The PDK used here is ASAP7 with modified .lib files: the timing, capacitance and power values were changed, while the .lef, .gds and wire RC files are unchanged. All results below are for the modified .lib, and differ from what the original PDK gives.

File: src/rtl/mem_port_arbiter.sv
// mem_port_arbiter: shares one SDRAM A-side port between the CPU bus (port 0) and the loader/DMA (port 1)
//   Each grant opens a fixed slot of SLOT_CYCLES clocks. Address, write strobe and write data are held
//   stable for the whole slot. Read data is captured on the last slot cycle and returned with a
//   one-cycle done pulse. Tie-break is fixed priority (port 0 wins) unless ARB_ROUND_ROBIN_EN is defined,
//   in which case the port not granted last wins.
//   Ports: clk, reset (sync, active-high);
//          pN_req/pN_we/pN_addr/pN_wdata in, pN_rdata/pN_done out (N = 0, 1);
//          mem_addr/mem_write/mem_wdata out, mem_rdata in (SDRAM A side);
//          busy out (slot in progress).
module mem_port_arbiter #(
    parameter int ADDR_W      = 21,
    parameter int DATA_W      = 8,
    parameter int SLOT_CYCLES = 4
) (
    input  logic              clk,
    input  logic              reset,
    input  logic              p0_req,
    input  logic              p0_we,
    input  logic [ADDR_W-1:0] p0_addr,
    input  logic [DATA_W-1:0] p0_wdata,
    output logic [DATA_W-1:0] p0_rdata,
    output logic              p0_done,
    input  logic              p1_req,
    input  logic              p1_we,
    input  logic [ADDR_W-1:0] p1_addr,
    input  logic [DATA_W-1:0] p1_wdata,
    output logic [DATA_W-1:0] p1_rdata,
    output logic              p1_done,
    output logic [ADDR_W-1:0] mem_addr,
    output logic              mem_write,
    output logic [DATA_W-1:0] mem_wdata,
    input  logic [DATA_W-1:0] mem_rdata,
    output logic              busy
);
    typedef enum logic [1:0] {IDLE, SLOT0, SLOT1} state_t;
    localparam logic [3:0] LAST = 4'(SLOT_CYCLES - 1);
    state_t state, state_nx;
    logic [3:0] cnt, cnt_nx;
    logic [ADDR_W-1:0] addr_nx;
    logic [DATA_W-1:0] wdata_nx, p0_rdata_nx, p1_rdata_nx;
    logic write_nx, p0_done_nx, p1_done_nx, pick1, slot_end;
`ifdef ARB_ROUND_ROBIN_EN
    // last == 1 means port 1 was granted last, so port 0 wins the first tie after reset
    logic last, last_nx;
    assign pick1 = p1_req & (~p0_req | ~last);
`else
    assign pick1 = p1_req & ~p0_req;
`endif
    assign slot_end = (state != IDLE) && (cnt == LAST);
    assign busy = state != IDLE;
    always_comb begin
        state_nx    = state;
        cnt_nx      = cnt;
        addr_nx     = mem_addr;
        wdata_nx    = mem_wdata;
        write_nx    = mem_write;
        p0_rdata_nx = p0_rdata;
        p1_rdata_nx = p1_rdata;
        p0_done_nx  = 1'b0;
        p1_done_nx  = 1'b0;
`ifdef ARB_ROUND_ROBIN_EN
        last_nx     = last;
`endif
        if (state == IDLE) begin
            write_nx = 1'b0;
            if (p0_req | p1_req) begin
                state_nx = pick1 ? SLOT1 : SLOT0;
                cnt_nx   = 4'd0;
                addr_nx  = pick1 ? p1_addr : p0_addr;
                wdata_nx = pick1 ? p1_wdata : p0_wdata;
                write_nx = pick1 ? p1_we : p0_we;
`ifdef ARB_ROUND_ROBIN_EN
                last_nx  = pick1;
`endif
            end
        end else if (slot_end) begin
            state_nx    = IDLE;
            cnt_nx      = 4'd0;
            write_nx    = 1'b0;
            p0_done_nx  = state == SLOT0;
            p1_done_nx  = state == SLOT1;
            p0_rdata_nx = (state == SLOT0 && !mem_write) ? mem_rdata : p0_rdata;
            p1_rdata_nx = (state == SLOT1 && !mem_write) ? mem_rdata : p1_rdata;
        end else begin
            cnt_nx = cnt + 4'd1;
        end
    end
    always_ff @(posedge clk) begin
        if (reset) begin
            state     <= IDLE;
            cnt       <= 4'd0;
            mem_addr  <= '0;
            mem_wdata <= '0;
            mem_write <= 1'b0;
            p0_rdata  <= '0;
            p1_rdata  <= '0;
            p0_done   <= 1'b0;
            p1_done   <= 1'b0;
`ifdef ARB_ROUND_ROBIN_EN
            last      <= 1'b1;
`endif
        end else begin
            state     <= state_nx;
            cnt       <= cnt_nx;
            mem_addr  <= addr_nx;
            mem_wdata <= wdata_nx;
            mem_write <= write_nx;
            p0_rdata  <= p0_rdata_nx;
            p1_rdata  <= p1_rdata_nx;
            p0_done   <= p0_done_nx;
            p1_done   <= p1_done_nx;
`ifdef ARB_ROUND_ROBIN_EN
            last      <= last_nx;
`endif
        end
    end
endmodule
File: config.mk
export PLATFORM = asap7
export DESIGN_NAME = mem_port_arbiter
export DESIGN_NICKNAME = d
export VERILOG_FILES = /design/src/rtl/mem_port_arbiter.sv
export SDC_FILE = /design/constraint.sdc
export NUM_CORES = 1
export LEC_CHECK = 0
export ABC_CLOCK_PERIOD_IN_PS = 472
export BUFFER_PORTS_ARGS = -buffer_cell BUFx2_ASAP7_75t_R
export CAP_MARGIN = 20
export CORE_MARGIN = 1
export CORE_UTILIZATION = 54
export CORNER = WC
export CTS_CLUSTER_DIAMETER = 15
export DETAILED_ROUTE_END_ITERATION = 10
export PLACE_DENSITY = 0.87
export SLEW_MARGIN = 20
export SYNTH_ARGS = -nofsm -noshare
export SYNTH_HDL_FRONTEND = slang
export SYNTH_SLANG_ARGS = --single-unit
export WC_NLDM_LIB_FILES = /design/modified/asap7sc7p5t_AO_RVT_SS_nldm_211120.lib /design/modified/asap7sc7p5t_INVBUF_RVT_SS_nldm_220122.lib /design/modified/asap7sc7p5t_OA_RVT_SS_nldm_211120.lib /design/modified/asap7sc7p5t_SIMPLE_RVT_SS_nldm_211120.lib /design/modified/asap7sc7p5t_SEQ_RVT_SS_nldm_220123.lib
File: constraint.sdc
# times in ps, capacitances in fF
create_clock -name clk -period 472 [get_ports clk]
set_input_delay 23.6 -clock clk [delete_from_list [all_inputs] [get_ports clk]]
set_output_delay 23.6 -clock clk [all_outputs]
set_load 1 [all_outputs]
File: asap7_excerpts/config.mk
# Excerpt of asap7/config.mk
# A value set with ?= is a default, which the design's own settings replace.
export DONT_USE_CELLS          = *x1p*_ASAP7* *xp*_ASAP7*
export DONT_USE_CELLS          += SDF* ICG*
export IO_PLACER_H             ?= M4
export IO_PLACER_V             ?= M5
export PLACE_DENSITY ?= 0.60
export MIN_ROUTING_LAYER       ?= M2
export MIN_CLK_ROUTING_LAYER   ?= M4
export MAX_ROUTING_LAYER       ?= M7
File: asap7_excerpts/tech.lef
# Excerpt of asap7/lef/asap7_tech_1x_201209.lef
LAYER M2
  TYPE ROUTING ;
  DIRECTION HORIZONTAL ;
  WIDTH 0.018 ;
  PITCH 0.045 0.036 ;
END M2
LAYER M3
  TYPE ROUTING ;
  DIRECTION VERTICAL ;
  PITCH 0.036 ;
  WIDTH 0.018 ;
END M3
LAYER M4
  TYPE ROUTING ;
  DIRECTION HORIZONTAL ;
  PITCH 0.048 ;
  WIDTH 0.024 ;
END M4
LAYER M5
  TYPE ROUTING ;
  DIRECTION VERTICAL ;
  PITCH 0.048 ;
  WIDTH 0.024 ;
END M5
LAYER M6
  TYPE ROUTING ;
  DIRECTION HORIZONTAL ;
  PITCH 0.064 ;
  WIDTH 0.032 ;
END M6
LAYER M7
  TYPE ROUTING ;
  DIRECTION VERTICAL ;
  PITCH 0.064 ;
  WIDTH 0.032 ;
  TYPE ROUTING ;
  DIRECTION VERTICAL ;
END M7
# Excerpt of asap7/lef/asap7sc7p5t_28_R_1x_220121a.lef
SITE asap7sc7p5t
  CLASS CORE ;
  SIZE 0.054 BY 0.270 ;
END asap7sc7p5t
File: asap7_excerpts/setRC.tcl
# Excerpt of asap7/setRC.tcl
# Resistance in kohm and capacitance in fF, per um of wire. Final timing uses extracted values instead.
set_layer_rc -layer M2 -resistance 4.62311E-02 -capacitance 1.84542E-01
set_layer_rc -layer M3 -resistance 3.63251E-02 -capacitance 1.53955E-01
set_layer_rc -layer M4 -resistance 2.03083E-02 -capacitance 1.89434E-01
set_layer_rc -layer M5 -resistance 1.93005E-02 -capacitance 1.71593E-01
set_layer_rc -layer M6 -resistance 1.18619E-02 -capacitance 1.76146E-01
set_layer_rc -layer M7 -resistance 1.25311E-02 -capacitance 1.47030E-01
set_wire_rc -signal -resistance 3.23151E-02 -capacitance 1.73323E-01
set_wire_rc -clock -resistance 5.13971E-02 -capacitance 1.44549E-01
File: asap7_excerpts/modified/cells.lib
/* Modified .lib (not the original ASAP7 values) */
/* An excerpt, not the whole library; the values are the modified ones that the flow read. It holds,
   for a selection of cell families, the type with the most instances after synthesis (run 1). It
   also covers part of the worst setup path after layout (run 1). Some of that path's arcs have
   their delay table, with only the index points near the path's slews and loads. Of an arc's
   conditions, only those that set its delay on the path are kept. Further tables are examples, with
   their first few index points only. All files have the units and conditions of the first.
   Everything else is left out. */
/* /design/modified/asap7sc7p5t_AO_RVT_SS_nldm_211120.lib (modified) */
library (asap7sc7p5t_AO_RVT_SS_nldm_211120) {
  delay_model : table_lookup;
  capacitive_load_unit (1,ff);
  leakage_power_unit : "1pW";
  time_unit : "1ps";
  voltage_unit : "1V";
  nom_voltage : 0.63;
  lu_table_template (delay_template_7x7_x1) {
    variable_1 : input_net_transition;
    variable_2 : total_output_net_capacitance;
  }
  cell (AO21x1_ASAP7_75t_R) {
    area : 0.08748;
    leakage_power () {
      value : 2616.73;
    }
    pin (Y) {
      direction : output;
      function : "(A1 * A2) + (B)";
      max_capacitance : 46.08;
      timing () {
        related_pin : "A1";
        timing_sense : positive_unate;
        timing_type : combinational;
        cell_rise (delay_template_7x7_x1) {
          index_1 ("5, 10, 20");
          index_2 ("0.72, 1.44, 2.88");
          values ( \
            "20.8508, 25.2878, 33.4623", \
            "21.9178, 26.3574, 34.5307", \
            "23.9816, 28.3921, 36.5682" \
          );
        }
      }
    }
    pin (A1) {
      direction : input;
      capacitance : 0.555666;
      rise_capacitance : 0.555666;
      fall_capacitance : 0.547625;
    }
    pin (A2) {
      direction : input;
      capacitance : 0.570512;
      rise_capacitance : 0.570255;
      fall_capacitance : 0.570512;
    }
    pin (B) {
      direction : input;
      capacitance : 0.571472;
      rise_capacitance : 0.567368;
      fall_capacitance : 0.571472;
    }
  }
}
/* /design/modified/asap7sc7p5t_INVBUF_RVT_SS_nldm_220122.lib (modified) */
library (asap7sc7p5t_INVBUF_RVT_SS_nldm_211120) {
  lu_table_template (delay_template_7x7_x1) {
    variable_1 : input_net_transition;
    variable_2 : total_output_net_capacitance;
  }
  cell (BUFx2_ASAP7_75t_R) {
    area : 0.0729;
    leakage_power () {
      value : 3790.66;
    }
    pin (Y) {
      direction : output;
      function : "A";
      max_capacitance : 92.16;
      timing () {
        related_pin : "A";
        timing_sense : positive_unate;
        timing_type : combinational;
        cell_rise (delay_template_7x7_x1) {
          index_1 ("5, 10");
          index_2 ("1.44, 2.88, 5.76");
          values ( \
            "20.0138, 24.3579, 32.2796", \
            "21.5694, 25.933, 33.7732" \
          );
        }
      }
    }
    pin (A) {
      direction : input;
      capacitance : 0.633125;
      rise_capacitance : 0.633125;
      fall_capacitance : 0.632969;
    }
  }
  cell (INVx1_ASAP7_75t_R) {
    area : 0.04374;
    leakage_power () {
      value : 763.731;
    }
    pin (Y) {
      direction : output;
      function : "!A";
      max_capacitance : 46.08;
      timing () {
        related_pin : "A";
        timing_sense : negative_unate;
        timing_type : combinational;
        cell_rise (delay_template_7x7_x1) {
          index_1 ("5, 10");
          index_2 ("0.72, 1.44");
          values ( \
            "6.06098, 8.92021", \
            "7.14036, 10.0193" \
          );
        }
      }
    }
    pin (A) {
      direction : input;
      capacitance : 0.584554;
      rise_capacitance : 0.584554;
      fall_capacitance : 0.583893;
    }
  }
}
/* /design/modified/asap7sc7p5t_OA_RVT_SS_nldm_211120.lib (modified) */
library (asap7sc7p5t_OA_RVT_SS_nldm_211120) {
  lu_table_template (delay_template_7x7_x1) {
    variable_1 : input_net_transition;
    variable_2 : total_output_net_capacitance;
  }
  power_lut_template (power_template_7x7_x1) {
    variable_1 : input_transition_time;
    variable_2 : total_output_net_capacitance;
  }
  cell (OA211x2_ASAP7_75t_R) {
    area : 0.11664;
    leakage_power () {
      value : 3007.92;
    }
    pin (Y) {
      direction : output;
      function : "(A1 * B * C) + (A2 * B * C)";
      max_capacitance : 92.16;
      timing () {
        related_pin : "B";
        timing_sense : positive_unate;
        timing_type : combinational;
        when : "(A1 * !A2 * C)";
        cell_rise (delay_template_7x7_x1) {
          index_1 ("20, 40");
          index_2 ("1.44, 2.88");
          values ( \
            "22.3088, 25.697", \
            "25.0041, 28.3819" \
          );
        }
      }
      internal_power () {
        related_pin : "C";
        when : "(!A1 * A2 * B)";
        rise_power (power_template_7x7_x1) {
          index_1 ("5, 10, 20");
          index_2 ("1.44, 2.88, 5.76");
          values ( \
            "0.177371, 0.182019, 0.188628", \
            "0.176537, 0.181199, 0.187869", \
            "0.175068, 0.1801, 0.186677" \
          );
        }
      }
    }
    pin (A1) {
      direction : input;
      capacitance : 0.565647;
      rise_capacitance : 0.562567;
      fall_capacitance : 0.565647;
    }
    pin (A2) {
      direction : input;
      capacitance : 0.601754;
      rise_capacitance : 0.601754;
      fall_capacitance : 0.601191;
    }
    pin (B) {
      direction : input;
      capacitance : 0.456178;
      rise_capacitance : 0.456178;
      fall_capacitance : 0.449919;
    }
    pin (C) {
      direction : input;
      capacitance : 0.468945;
      rise_capacitance : 0.468945;
      fall_capacitance : 0.460336;
    }
  }
}
/* /design/modified/asap7sc7p5t_SIMPLE_RVT_SS_nldm_211120.lib (modified) */
library (asap7sc7p5t_SIMPLE_RVT_SS_nldm_211120) {
  lu_table_template (delay_template_7x7_x1) {
    variable_1 : input_net_transition;
    variable_2 : total_output_net_capacitance;
  }
  power_lut_template (power_template_7x7_x1) {
    variable_1 : input_transition_time;
    variable_2 : total_output_net_capacitance;
  }
  cell (AND3x1_ASAP7_75t_R) {
    area : 0.08748;
    leakage_power () {
      value : 1417.33;
    }
    pin (Y) {
      direction : output;
      function : "(A * B * C)";
      max_capacitance : 46.08;
      timing () {
        related_pin : "A";
        timing_sense : positive_unate;
        timing_type : combinational;
        cell_rise (delay_template_7x7_x1) {
          index_1 ("5, 10, 20");
          index_2 ("0.72, 1.44");
          values ( \
            "18.1233, 21.4202", \
            "18.8074, 22.0848", \
            "20.3755, 23.6626" \
          );
        }
      }
    }
    pin (A) {
      direction : input;
      capacitance : 0.641942;
      rise_capacitance : 0.640044;
      fall_capacitance : 0.641942;
    }
    pin (B) {
      direction : input;
      capacitance : 0.598026;
      rise_capacitance : 0.598026;
      fall_capacitance : 0.587321;
    }
    pin (C) {
      direction : input;
      capacitance : 0.597101;
      rise_capacitance : 0.597101;
      fall_capacitance : 0.584328;
    }
  }
  cell (NAND2x1_ASAP7_75t_R) {
    area : 0.08748;
    leakage_power () {
      value : 1784.83;
    }
    pin (Y) {
      direction : output;
      function : "(!A) + (!B)";
      max_capacitance : 46.08;
      timing () {
        related_pin : "B";
        timing_sense : negative_unate;
        timing_type : combinational;
        cell_rise (delay_template_7x7_x1) {
          index_1 ("80, 160");
          index_2 ("0.72, 1.44");
          values ( \
            "15.6943, 20.0492", \
            "21.0487, 27.0686" \
          );
        }
      }
      internal_power () {
        related_pin : "B";
        rise_power (power_template_7x7_x1) {
          index_1 ("5, 10");
          index_2 ("0.72, 1.44");
          values ( \
            "0.123867, 0.127742", \
            "0.11878, 0.123631" \
          );
        }
      }
    }
    pin (A) {
      direction : input;
      capacitance : 0.934148;
      rise_capacitance : 0.934148;
      fall_capacitance : 0.901344;
    }
    pin (B) {
      direction : input;
      capacitance : 0.933688;
      rise_capacitance : 0.933596;
      fall_capacitance : 0.933688;
    }
  }
  cell (NOR2x1_ASAP7_75t_R) {
    area : 0.08748;
    leakage_power () {
      value : 1920.59;
    }
    pin (Y) {
      direction : output;
      function : "(!A * !B)";
      max_capacitance : 46.08;
      timing () {
        related_pin : "A";
        timing_sense : negative_unate;
        timing_type : combinational;
        cell_rise (delay_template_7x7_x1) {
          index_1 ("5, 10, 20");
          index_2 ("0.72, 1.44, 2.88");
          values ( \
            "11.5741, 15.4337, 23.0686", \
            "12.9287, 16.817, 24.4833", \
            "15.2738, 19.1911, 26.904" \
          );
        }
      }
    }
    pin (A) {
      direction : input;
      capacitance : 0.959009;
      rise_capacitance : 0.931354;
      fall_capacitance : 0.959009;
    }
    pin (B) {
      direction : input;
      capacitance : 0.974767;
      rise_capacitance : 0.974767;
      fall_capacitance : 0.97301;
    }
  }
  cell (OR2x6_ASAP7_75t_R) {
    area : 0.17496;
    pin (Y) {
      direction : output;
      function : "(A) + (B)";
      max_capacitance : 184.32;
      timing () {
        related_pin : "A";
        timing_sense : positive_unate;
        timing_type : combinational;
        cell_fall (delay_template_7x7_x1) {
          index_1 ("20, 40, 80");
          index_2 ("2.88, 5.76, 11.52");
          values ( \
            "36.5774, 40.3184, 46.2847", \
            "41.9511, 45.684, 51.6387", \
            "51.6073, 55.4351, 61.4465" \
          );
        }
      }
    }
    pin (A) {
      direction : input;
      capacitance : 1.1962;
      rise_capacitance : 1.1962;
      fall_capacitance : 1.19527;
    }
    pin (B) {
      direction : input;
      capacitance : 1.17817;
      rise_capacitance : 1.159;
      fall_capacitance : 1.17817;
    }
  }
  cell (OR3x1_ASAP7_75t_R) {
    area : 0.08748;
    leakage_power () {
      value : 2307.34;
    }
    pin (Y) {
      direction : output;
      function : "(A) + (B) + (C)";
      max_capacitance : 46.08;
    }
    pin (A) {
      direction : input;
      capacitance : 0.691966;
      rise_capacitance : 0.691966;
      fall_capacitance : 0.691033;
    }
    pin (B) {
      direction : input;
      capacitance : 0.643738;
      rise_capacitance : 0.635429;
      fall_capacitance : 0.643738;
    }
    pin (C) {
      direction : input;
      capacitance : 0.644394;
      rise_capacitance : 0.633137;
      fall_capacitance : 0.644394;
    }
  }
  cell (OR5x1_ASAP7_75t_R) {
    area : 0.11664;
    pin (Y) {
      direction : output;
      function : "(A) + (B) + (C) + (D) + (E)";
      max_capacitance : 46.08;
      timing () {
        related_pin : "D";
        timing_sense : positive_unate;
        timing_type : combinational;
        cell_fall (delay_template_7x7_x1) {
          index_1 ("5, 10, 20, 40");
          index_2 ("11.52, 23.04");
          values ( \
            "117.658, 166.771", \
            "118.616, 167.738", \
            "120.309, 169.413", \
            "123.112, 172.247" \
          );
        }
      }
    }
    pin (A) {
      direction : input;
      capacitance : 0.608653;
      rise_capacitance : 0.608653;
      fall_capacitance : 0.60603;
    }
    pin (B) {
      direction : input;
      capacitance : 0.547771;
      rise_capacitance : 0.539914;
      fall_capacitance : 0.547771;
    }
    pin (C) {
      direction : input;
      capacitance : 0.545824;
      rise_capacitance : 0.535596;
      fall_capacitance : 0.545824;
    }
    pin (D) {
      direction : input;
      capacitance : 0.547437;
      rise_capacitance : 0.535389;
      fall_capacitance : 0.547437;
    }
    pin (E) {
      direction : input;
      capacitance : 0.594304;
      rise_capacitance : 0.58101;
      fall_capacitance : 0.594304;
    }
  }
}
/* /design/modified/asap7sc7p5t_SEQ_RVT_SS_nldm_220123.lib (modified) */
library (asap7sc7p5t_SEQ_RVT_SS_nldm_220123) {
  lu_table_template (delay_template_7x7) {
    variable_1 : input_net_transition;
    variable_2 : total_output_net_capacitance;
  }
  power_lut_template (passive_power_template_7x1) {
    variable_1 : input_transition_time;
  }
  cell (DFFHQNx1_ASAP7_75t_R) {
    area : 0.2916;
    leakage_power () {
      value : 6327.96;
    }
    pin (QN) {
      direction : output;
      function : "IQN";
      max_capacitance : 46.08;
      timing () {
        related_pin : "CLK";
        timing_sense : non_unate;
        timing_type : rising_edge;
        cell_fall (delay_template_7x7) {
          index_1 ("20, 40, 80, 160");
          index_2 ("2.88, 5.76, 11.52");
          values ( \
            "53.6258, 64.2953, 81.7331", \
            "57.451, 68.1223, 85.5915", \
            "63.401, 74.0712, 91.5466", \
            "71.7556, 82.4264, 99.9214" \
          );
        }
      }
    }
    pin (CLK) {
      direction : input;
      capacitance : 0.410907;
      rise_capacitance : 0.410842;
      fall_capacitance : 0.410907;
      internal_power () {
        when : "(!D * !QN)";
        fall_power (passive_power_template_7x1) {
          index_1 ("5, 10, 20");
          values ( \
            "0.640849, 0.637863, 0.632045" \
          );
        }
      }
    }
    pin (D) {
      direction : input;
      capacitance : 0.482748;
      rise_capacitance : 0.482748;
      fall_capacitance : 0.477164;
    }
    ff (IQN,IQNN) {
      clocked_on : "CLK";
      next_state : "!D";
    }
  }
}
(results with the modified .lib)
# Yosys cells after proc, flatten, opt, wreduce, memory -nomap -nowiden
# Cells that the tools add are included.
# Widths: inputs -> output; s select.
op_classes:
  n_addsub: 1
  n_eq_ne: 4
  mux: 13
  bitwise_logic: 5
  reduce_logical: 12
op_table:
  columns: ["cell", "n"]
  rows:
  - ["$mux 21", 1]
  - ["$mux 4", 3]
  - ["$mux 2", 4]
  - ["$mux 8", 1]
  - ["$reduce_and 3->1", 2]
  - ["$add 4x1->4 const B", 1]
  - ["$eq 4x2->1 const B", 1]
  - ["$mux 1", 4]
  - ["$reduce_and 2->1", 2]
  - ["$reduce_bool 2->1", 2]
  - ["$logic_and 1x1->1", 3]
  - ["$not 1->1", 3]
  - ["$reduce_or 3->1", 1]
  - ["$eq 2x1->1 const B", 1]
  - ["$eq 2x2->1 const B", 1]
  - ["$logic_not 2->1", 1]
  - ["$ne 2x1->1 const B", 1]
  - ["$and 1x1->1", 1]
  - ["$logic_not 1->1", 1]
  - ["$or 1x1->1", 1]
word_totals:
  regBits: 54
  inputBits: 72
  out_inout_bits: 49
  wordCells: 44

# Longest topological paths before layout
# Gate-level depths: netlist (run 1).
depth:
  word_depth: 5
  ltp_mapped: 6
  mapped_depth_nobuf: 5

# Worst setup path after synthesis (run 1)
# No wires, ideal clock.
synth_path:
  path_kind: "register to register"
  startpoint: "register cnt[0]"
  endpoint: "register p0_rdata[2]"
  setup_ps: 15.1
  arrival_time_ps: 241.2
  t_required_ps: 456.9
  slack_ps: 215.8
  stages_incl_launch_ff: 7
  n_path_buf: 2
  synth_period_minus_slack_ps: 256.2
  cell_sequence: "DFFHQNx1 -> OR2x6 -> OR5x1 -> BUFx6f -> BUFx12f -> NAND2x1 -> OA211x2"
synth_via:
  elab_chain_cells: 3
synth_rtl:
  columns: ["item", "line", "source"]
  rows:
  - ["start, declared", "38", "logic [3:0] cnt, cnt_nx;"]
  - ["start signal, assigned", "104", "cnt <= cnt_nx;"]
  - ["$eq 4x2->1", "49", "assign slot_end = (state != IDLE) && (cnt == LAST);"]
  - ["$logic_and 1x1->1", "49", null]
  - ["$reduce_and 3->1 (no line)", null, null]
  - ["end signal, assigned", "108", "p0_rdata <= p0_rdata_nx;"]
  - ["end, declared", "21", "output logic [DATA_W-1:0] p0_rdata,"]
# No other way between the ends.
# A chain may end at the register's enable or synchronous reset.

# Final worst setup path (run 1)
layout_path:
  startpoint: "register cnt[0]"
  endpoint: "register p1_rdata[5]"
layout_via:
  elab_chain_cells: 3
layout_rtl:
  columns: ["item", "line", "source"]
  rows:
  - ["$eq 4x2->1", "49", null]
  - ["$logic_and 1x1->1", "49", null]
  - ["$reduce_and 3->1 (no line)", null, null]
  - ["end signal, assigned", "109", "p1_rdata <= p1_rdata_nx;"]
  - ["end, declared", "27", "output logic [DATA_W-1:0] p1_rdata,"]
# No other way between the ends.

# Cells and area after synthesis (run 1), for the excerpt's cell types
synth_cells_by_type:
  columns: ["lib_cell", "n", "total_area_um2"]
  rows:
  - ["INVx1", 55, 2.406]
  - ["DFFHQNx1", 54, 15.746]
  - ["NAND2x1", 49, 4.287]
  - ["OA211x2", 46, 5.365]
  - ["AO21x1", 32, 2.799]
  - ["AND3x1", 31, 2.712]
  - ["BUFx2", 20, 1.458]
  - ["NOR2x1", 3, 0.262]
  - ["OR3x1", 3, 0.262]
  - ["OR5x1", 2, 0.233]
  - ["OR2x6", 1, 0.175]
  - ["types not in the excerpt (10)", 19, 2.420]
  - ["total", 315, 38.127]

# Cell delays on the worst setup path of the routed design (run 1)
# With extracted wires. A load is pins plus wire; the timer also models wire resistance, so a delay can differ from the table's value at that load.
layout_path_start:
  path_kind: "register to register"
  launch_clk_at_ps: 71.5
layout_path_arcs:
  columns: ["lib_cell", "pins", "edges", "input_wire_delay_ps", "input_transition_ps", "fanout", "output_load_fF", "cell_delay_ps"]
  rows:
  - ["DFFHQNx1", "CLK -> QN", "rise -> fall", 0.0, 58.8, 4, 3.87, 63.8]
  - ["OR2x6", "A -> Y", "fall -> fall", 0.2, 37.0, 6, 4.96, 43.6]
  - ["OR5x1", "D -> Y", "fall -> fall", 0.8, 19.4, 16, 14.08, 129.6]
  - ["NAND2x1", "B -> Y", "fall -> rise", 2.9, 142.9, 1, 0.83, 20.7]
  - ["OA211x2", "B -> Y", "rise -> rise", 0.1, 23.8, 1, 0.69, 21.1]
layout_path_end:
  arrival_time_ps: 354.3
  t_required_ps: 529.9
  slack_ps: 175.6

(results with the modified .lib)
==> results of run 1 <==
## path summary, 6_finish.rpt
path | start | endpoint | slack, ps
max | cnt[0] | p1_rdata[5] | 176
min | p0_addr[0] | mem_addr[0] | 4
max reg2reg | cnt[0] | p1_rdata[5] | 176
min reg2reg | state[0] | p1_done | 51
## synth_stat cells
master and count:
AND2x2 3, OAI21x1 2, BUFx12f 2, AND3x1 31, AOI21x1 2, BUFx2 20, OA211x2 46, INVx2 1
OR4x2 1, NAND2x1 49, AND4x1 2, AO21x1 32, OR5x1 2, OR3x1 3, OR2x6 1, OA21x2 2
INVx1 55, DFFHQNx1 54, NOR2x1 3, OAI22x1 2, BUFx6f 2
## power by group
group | internal [mW] | switching (mW)
logic | 0.0316 | 0.0294
registers | 0.167 | 0.00632
clock network | 0.0124 | 0.0316
total | 0.211 | 0.0673
## worst max-delay path, delay by kind of cell (launching register included)
kind,cells,cell delay [ps]
simple gates,3,194
flops,1,64
compound gates,1,21
## cells in the final DEF (no fill, tap or decap)
cell type / instances
AND4x1: 2
AND2x2: 3
BUFx5: 1
BUFx4f: 1
OAI21x1: 2
AO21x1: 32
OAI22x1: 2
NAND2x1: 49
AOI21x1: 2
OA21x2: 2
DFFHQNx1: 54
BUFx3: 1
INVx2: 1
INVx4: 1
AND3x1: 31
BUFx2: 155
OR4x2: 1
INVx1: 55
NOR2x1: 3
OR2x6: 1
OR5x1: 2
OA211x2: 46
OR3x1: 3
## area by class of cell
| cell class | count | area [sq um] |
|---|---|---|
| clock buffers | 7 | 0.569 |
| multi-input cells | 181 | 17.6 |
| repair buffers | 151 | 11.1 |
| well taps | 60 | 1.75 |
| fillers | 331 | 18.5 |
| clock inverters | 1 | 0.0875 |
| inverters | 56 | 2.46 |
| flip-flops and latches | 54 | 15.7 |
## through the flow
| step | area (sq um) | cells | power (mW) |
|---|---|---|---|
| finish | 49.3 | 510 | 0.279 |
| global route | 49.3 | 510 | 0.286 |
| CTS | 48.1 | 493 | 0.278 |
| detailed placement | 46.6 | 474 | 0.238 |
| global placement | 46.6 | 474 | 0.237 |
| floorplan | 38.1 | 315 | 0.220 |
## layer usage
layer | wire length, microns | vias up | GRT usage
M6 | 0 | 0 | 0
M5 | 52 | 2 | 0.0369
M3 | 403 | 240 | 0.178
M7 | 0 | - | 0
M4 | 111 | 63 | 0.0558
M2 | 303 | 1572 | 0.193
M1 | - | 1312 | -
## flip-flops by register name (all words and copies together), names as in the netlist
signal and cells:
p1_rdata 8, p1_done 1, p0_rdata 8, state 2, mem_wdata 8, mem_write 1, p0_done 1, mem_addr 21
cnt 4
## timing repair
action | 4_1_cts | 5_1_grt
hold buffers | 11 | 17
hold endpoints to repair | 19 | 24
setup buffers | 0 | 0
## logic make-up after synthesis
family,after synthesis
AOI/OAI and AO/OA,86
buffers and inverters,80
DFF,54
and+or+nand+nor,95
==> impl_metrics.yaml, run 1 <==
floorplanning:
  die_w_microns: 10.4
  design.portCount: 121
  fp.dieH_microns: 10.4
  start_util: 0.562
  die_area_sq_um: 108
  std_cell_rows: 30
  core-area_sq_um: 67.8
clock_tree:
  cts_root_buffer: "BUFx2"
  cts_tree: "built"
  clockBufferDepth: 2
  numCtsBuffers: 5
  insertion_delay_ps: 72
  cts_sinks: 54
  clk_pin_slew_ps: 59
  htreeDepth: 2
  post_cts_resized: 0
routing:
  drc_errors: 0
  vias: 3189
  first_pass_iters: 3
  antenna_left: 0
  drt_iter0_drc: 74
  wl_microns: 871
  wire_per_inst_microns: 1.71
  via_per_inst: 6.25
sta:
  slew_violations: 0
  timing.fmax_mhz: 3370
  hold_violations: 0
  relSlewSlack: 0.416
  fin_crit_sh: 0.628
  worst_slew_pin_slew_ps: 187
  rsz0062_at_grt: "false"
  final.setup_skew_ps: 7.78
  hold_slack_ps: 4.18
  setup_viol: 0
  finalCriticalPeriod_ps: 296
  fin_ws_ps: 176
  setup-tns-final_ps: 0
layout:
  drive_gt1_frac: 0.473
  area_delta_synth_final_pct: 29.3
  nets: 521
  antenna-diode-count: 0
  fin_util: 0.727
synthesis:
  synth_nets: 387
  ys_seq_area_frac: 0.413
  yosysTopAreaCellShare: 0.413
  ys_ff_latch: 54
  synth_area_leaders: "DFFHQNx1, OA211x2, NAND2x1"
  yosysUniqueCellTypes: 21
  syn_inst: 315
  synth_comb_area_leader: "compound AO/OA/AOI/OAI gates"
  synthXorXnorAreaFrac: 0
  synth_fa_ha_area_frac: 0
  yosys.area_share.simple: 0.223
  synth_warnings: 1
  syn_avg_cell_area_sq_um: 0.121
  syn-cell-area_sq_um: 38.1
  synth_top_cell_by_area: "DFFHQNx1"
  synth-compound-area-share: 0.239
place:
  post-place-ws_ps: 166
  portBuffers: 120
  place_congestion: 0.526
  hpwl_microns: 626
hold_path:
  hp-class: "in -> reg"
  min_path_cells: 3
critical_path:
  path_max_fanout: 16
  crit_chain: "OR2x6, OR5x1, NAND2x1, OA211x2"
  critical_path_class: "reg -> reg"
  end_kind: "flip-flop"
  required_ps: 530
  critPathMaxStageDelay_ps: 130
  start_kind: "flip-flop"
  slowest_stage: "OR5x1"
  arrival_ps: 354
  worst-r2r-cell-count: 4
power_and_ir_drop:
  p_leak_nw: 1050
  p_per_area_nw_per_um2: 5660
  ir_drop_mv: 1.90
status:
  status: "finished clean"
grt:
  grt-ovfl-total: 0
  grt_max_degree: 45
  grt_use_total: 0.0942
  grt_pass1_wl_mm: 1.35
  grt_pass1_vias: 3080
job:
  maxCapViolations: 0
Note: power is estimated with default switching activity, not from simulation.
==> inputs of run 2 (changes only) <==
--- a/config.mk
+++ b/config.mk
@@ -5,15 +5,15 @@
 export SDC_FILE = /design/constraint.sdc
 export NUM_CORES = 1
 export LEC_CHECK = 0
-export ABC_CLOCK_PERIOD_IN_PS = 472
+export ABC_CLOCK_PERIOD_IN_PS = 290
 export BUFFER_PORTS_ARGS = -buffer_cell BUFx2_ASAP7_75t_R
 export CAP_MARGIN = 20
 export CORE_MARGIN = 1
-export CORE_UTILIZATION = 54
+export CORE_UTILIZATION = 50
 export CORNER = WC
 export CTS_CLUSTER_DIAMETER = 15
 export DETAILED_ROUTE_END_ITERATION = 10
-export PLACE_DENSITY = 0.87
+export PLACE_DENSITY = 0.82
 export SLEW_MARGIN = 20
 export SYNTH_ARGS = -nofsm -noshare
 export SYNTH_HDL_FRONTEND = slang
==> constraint.sdc (replaced) <==
# times in ps, capacitances in fF
create_clock -name clk -period 290 [get_ports clk]
set_input_delay 14.5 -clock clk [delete_from_list [all_inputs] [get_ports clk]]
set_output_delay 14.5 -clock clk [all_outputs]
set_load 1 [all_outputs]
(results with the modified .lib)
==> run 2 against run 1 <==
Against the previous run: worst setup slack got worse by 150 ps; die area rose by 6.4%; clock power rose by 140%; critical path depth rose by 1; clock skew rose by 2.9 ps; sequential share of layout area fell by 3.1 points; largest power group unchanged.
==> impl_metrics.yaml, run 2 (synthesis gave the netlist of run 1 again) <==
power_and_ir_drop:
  p_per_area_nw_per_um2: 9150
  p_leak_nw: 1210
  ir_drop_mv: 3.60
  power_mw: 0.500
critical_path:
  timing.rr.start: "cnt[0]"
  crit_chain: "OR2x6, OR5x1, BUFx3, NAND2x1, OA211x2"
  path_max_fanout: 16
  critical_path_class: "reg -> reg"
  path_buf_inv: 1
  r2r-end: "p0_rdata[4]"
  end_kind: "flip-flop"
  slowest_stage: "DFFHQNx1"
  crit_family: "simple AND/OR/NAND/NOR gates"
  cp-endpoint: "p0_rdata[4]"
  start_kind: "flip-flop"
  r2r_slack_ps: 24
  arrival_ps: 325
  required_ps: 348
  critical_path_cell_count: 5
  cp-startpoint: "cnt[0]"
  critPathMaxStageDelay_ps: 64
  worst-r2r-cell-count: 5
routing:
  wire_per_inst_microns: 1.57
  drt_iter0_drc: 95
  via_per_inst: 6.04
  wl_microns: 898
  wl_m2_microns: 312
  first_pass_iters: 4
  routed-wl-m4_microns: 132
  antenna_left: 0
  drc_errors: 0
  vias: 3453
  wl_m3_microns: 398
layout:
  top_register: "mem_addr"
  fin_cells: 572
  final_common_cell: "BUFx2"
  final_cell_mix: "BUFx2, INVx1, DFFHQNx1, NAND2x1, OA211x2"
  drive_gt1_frac: 0.533
  nets: 579
  num-fill-cells: 388
  antenna-diode-count: 0
  design_area_sq_um: 54.6
  largest_reg_flops: 21
  area_delta_synth_final_pct: 43.2
sta:
  finalCriticalPeriod_ps: 266
  worst_slew_pin_slew_ps: 181
  slew_violations: 0
  setup_viol: 0
  rsz0062_at_grt: "false"
  relSlewSlack: 0.436
  final.setup_skew_ps: 10.7
  fin_crit_sh: 0.919
  timing.fmax_mhz: 3750
  hold_violations: 0
  setup-tns-final_ps: 0
place:
  hpwl_microns: 617
  place_congestion: 0.527
  dp.cells: 484
  portBuffers: 120
  place_area_sq_um: 47.4
grt:
  grt_pass1_wl_mm: 1.46
  grt-ovfl-total: 0
  grt_pass1_vias: 3388
  grt_max_degree: 36
  grt_use_total: 0.0964
floorplanning:
  fp.dieH_microns: 10.7
  core-area_sq_um: 75.1
  die_w_microns: 10.7
  start_util: 0.508
  design.portCount: 121
  die_area_sq_um: 115
  std_cell_rows: 32
status:
  status: "finished clean"
clock_tree:
  insertion_delay_ps: 75
  post_cts_resized: 0
  postCtsSetupBuffers: 0
  clk_pin_slew_ps: 66
  htreeDepth: 2
  numCtsBuffers: 5
  cts_root_buffer: "BUFx2"
  cts_tree: "built"
  cts_sinks: 54
  clockBufferDepth: 2
hold_path:
  hp-class: "in -> reg"
job:
  maxCapViolations: 0
[run 2: changes by cell type in the layout (fill, tap and decap cells not counted), sizes merged]
cell     change
CKINVDC      +1
BUF         +58
INV          -1
[run 2: cell type report]
class | count | area, sq um | share of cell area
Sequential cell | 54 | 15.7 | 0.288
Multi-Input combinational cell | 181 | 17.6 | 0.323
Inverter | 56 | 2.46 | 0.0451
Tap cell | 64 | 1.87 | 0.0342
Clock buffer | 7 | 1.06 | 0.0195
Clock inverter | 1 | 0.321 | 0.00587
Timing Repair Buffer | 209 | 15.5 | 0.284
[run 2: report_power, final]
group,leakage [nW],total (mW),internal [mW],switching [mW]
combinational,869,0.112,0.0597,0.0517
clock,42.8,0.105,0.0477,0.0578
sequential,294,0.282,0.272,0.0101
[run 2: worst min path at each step]
stage          depth (start not counted)           end    startpoint  slack (ps)
6_report                               4   mem_addr[2]    p1_addr[2]           4
5_1_grt                                4   p1_rdata[0]  mem_rdata[0]         0.2
4_1_cts                                4  mem_addr[15]   p1_addr[15]         0.1
3_5_place_dp                           2        cnt[2]         reset          42
3_3_place_gp                           2        cnt[2]         reset          41
2_1_floorplan                          1        cnt[1]         reset          11
[run 2: metal layers]
layer	vias to the layer above	track usage	part of all wire
M1	1428	-	-
M2	1728	0.195	0.35
M3	241	0.188	0.44
M4	56	0.0599	0.15
M5	0	0.0313	0.061
M6	0	0	0
M7	-	0	0
[run 2: metrics by stage]
step	utilization	hold WS, ps	setup WS [ps]
2_1_floorplan	-	11.1	33.8
3_3_place_gp	0.631	41.4	42.8
3_5_place_dp	0.631	41.6	38.6
4_1_cts	0.721	0.124	26.2
5_1_grt	0.727	0.152	18.1
6_report	0.727	3.94	23.6
[run 2: worst reg2reg max path, stage delays in order, from the launching register on]
cell      delay, ps
DFFHQNx1         64
OR2x6            44
OR5x1            63
BUFx3            42
NAND2x1          17
OA211x2          19
[run 2: what timing repair did]
item	4_1_cts	5_1_grt
endpoints found under the setup margin	0	0
endpoints found under the hold margin	49	6
hold buffers	74	6
==> inputs of run 3 (changes only) <==
--- a/config.mk
+++ b/config.mk
@@ -8,8 +8,10 @@
 export ABC_CLOCK_PERIOD_IN_PS = 290
 export BUFFER_PORTS_ARGS = -buffer_cell BUFx2_ASAP7_75t_R
 export CAP_MARGIN = 20
+export CELL_PAD_IN_SITES_DETAIL_PLACEMENT = 1
+export CELL_PAD_IN_SITES_GLOBAL_PLACEMENT = 1
 export CORE_MARGIN = 1
-export CORE_UTILIZATION = 50
+export CORE_UTILIZATION = 37
 export CORNER = WC
 export CTS_CLUSTER_DIAMETER = 15
 export DETAILED_ROUTE_END_ITERATION = 10
==> constraint.sdc (replaced) <==
# times in ps, capacitances in fF
create_clock -name clk -period 290 [get_ports clk]
set_input_delay 14.5 -clock clk [delete_from_list [all_inputs] [get_ports clk]]
set_output_delay 14.5 -clock clk [all_outputs]
set_load 5 [all_outputs]
(results with the modified .lib)
==> run 3 against run 2 <==
Against the previous run: wire length grew 25%; critical path depth is the same; final cell count grew 0.87%; utilization shrank 19 points; sequential share of layout area grew 0.44 points; critical endpoint is now p1_rdata[6]; largest power group unchanged.
==> impl_metrics.yaml, run 3 (synthesis gave the netlist of run 1 again) <==
status:
  status: "finished clean"
layout:
  top_register: "mem_addr"
  area_delta_synth_final_pct: 41.1
  final_common_cell: "BUFx2"
  nets: 574
  drive_gt1_frac: 0.529
  antenna-diode-count: 0
  largest_reg_flops: 21
  final_cell_mix: "BUFx2, INVx1, DFFHQNx1, NAND2x1, OA211x2"
power_and_ir_drop:
  ir_drop_mv: 2.98
  p_leak_nw: 1170
  p_per_area_nw_per_um2: 9040
sta:
  final.setup_skew_ps: 8.51
  worst_slew_pin_slew_ps: 188
  finalCriticalPeriod_ps: 263
  setup-tns-final_ps: 0
  setup_viol: 0
  hold_slack_ps: 2.84
  hold_violations: 0
  rsz0062_at_grt: "false"
  slew_violations: 0
  relSlewSlack: 0.411
  fin_crit_sh: 0.908
  timing.fmax_mhz: 3800
clock_tree:
  htreeDepth: 2
  cts_tree: "built"
  postCtsSetupBuffers: 0
  clockBufferDepth: 2
  clk_pin_slew_ps: 58
  insertion_delay_ps: 73
  cts_root_buffer: "BUFx2"
  numCtsBuffers: 5
  cts_sinks: 54
floorplanning:
  std_cell_rows: 37
  die_area_sq_um: 148
  start_util: 0.378
  fp.dieH_microns: 12.2
  die_w_microns: 12.2
  core-area_sq_um: 101
  design.portCount: 121
grt:
  grt_use_total: 0.0836
  grt_pass1_wl_mm: 1.62
  grt_pass1_vias: 3405
  grt-ovfl-total: 0
  grt_max_degree: 32
place:
  place_congestion: 0.544
  hpwl_microns: 711
  portBuffers: 120
routing:
  wl_mm: 1.12
  wire_per_inst_microns: 1.94
  via_per_inst: 6.11
  vias: 3526
  drc_errors: 0
  antenna_left: 0
  first_pass_iters: 3
  drt_iter0_drc: 51
critical_path:
  path_max_fanout: 16
  start_kind: "flip-flop"
  required_ps: 348
  arrival_ps: 322
  end_kind: "flip-flop"
  critical_path_class: "reg -> reg"
hold_path:
  hp-class: "in -> reg"
job:
  maxCapViolations: 0
[run 3: what timing repair did]
item,CTS,global route
hold endpoints to repair,49,25
gates resized for setup,0,0
hold buffers,51,25
[run 3: routing by layer]
| layer | global-route usage | wire (microns) | up-vias |
|---|---|---|---|
| M7 | 0 | 0 | - |
| M6 | 0 | 0 | 0 |
| M5 | 0.0206 | 38 | 0 |
| M4 | 0.0548 | 140 | 50 |
| M3 | 0.166 | 535 | 249 |
| M2 | 0.168 | 407 | 1809 |
| M1 | - | - | 1418 |
[run 3: final timing paths]
kind / startpoint / to / slack (ps) / depth (start not counted)
hold / removal: p1_addr[8] / mem_addr[8] / 3 / 4
setup reg to reg: cnt[0] / p1_rdata[6] / 27 / 5
hold reg to reg: state[1] / p0_done / 57 / 1
setup / recovery: cnt[0] / p1_rdata[6] / 27 / 5
[run 3: cell type report]
cell class | instances | area [sq um]
clock buffers | 7 | 0.569
clock inverters | 1 | 0.0875
fillers | 802 | 47.1
inverters | 56 | 2.46
multi-input cells | 181 | 17.6
flip-flops and latches | 54 | 15.7
well taps | 74 | 2.16
repair buffers | 204 | 15.1
[run 3: critical path, stage by stage (launching register included)]
cell	delay, ps
DFFHQNx1	64
OR2x6	44
OR5x1	63
BUFx3	43
NAND2x1	13
OA211x2	19
[run 3: where the power goes]
group / internal (mW) / switching, mW / total (mW)
Combinational: 0.0584 / 0.0721 / 0.131
Sequential: 0.271 / 0.0101 / 0.282
Clock: 0.0203 / 0.0527 / 0.0730
Total: 0.350 / 0.135 / 0.486
[run 3: metrics by stage]
stage                     instances  setup slack [ps]   util  power (mW)  cell area, sq um
after floorplan                 315              33.8      -       0.378              38.1
after global placement          493              41.9  0.472       0.409              47.6
after detailed placement        493              35.3  0.472       0.410              47.6
after CTS                       552              26.9  0.515       0.482              52.0
after global routing            577              21.2  0.533       0.499              53.8
final                           577              26.8  0.533       0.486              53.8
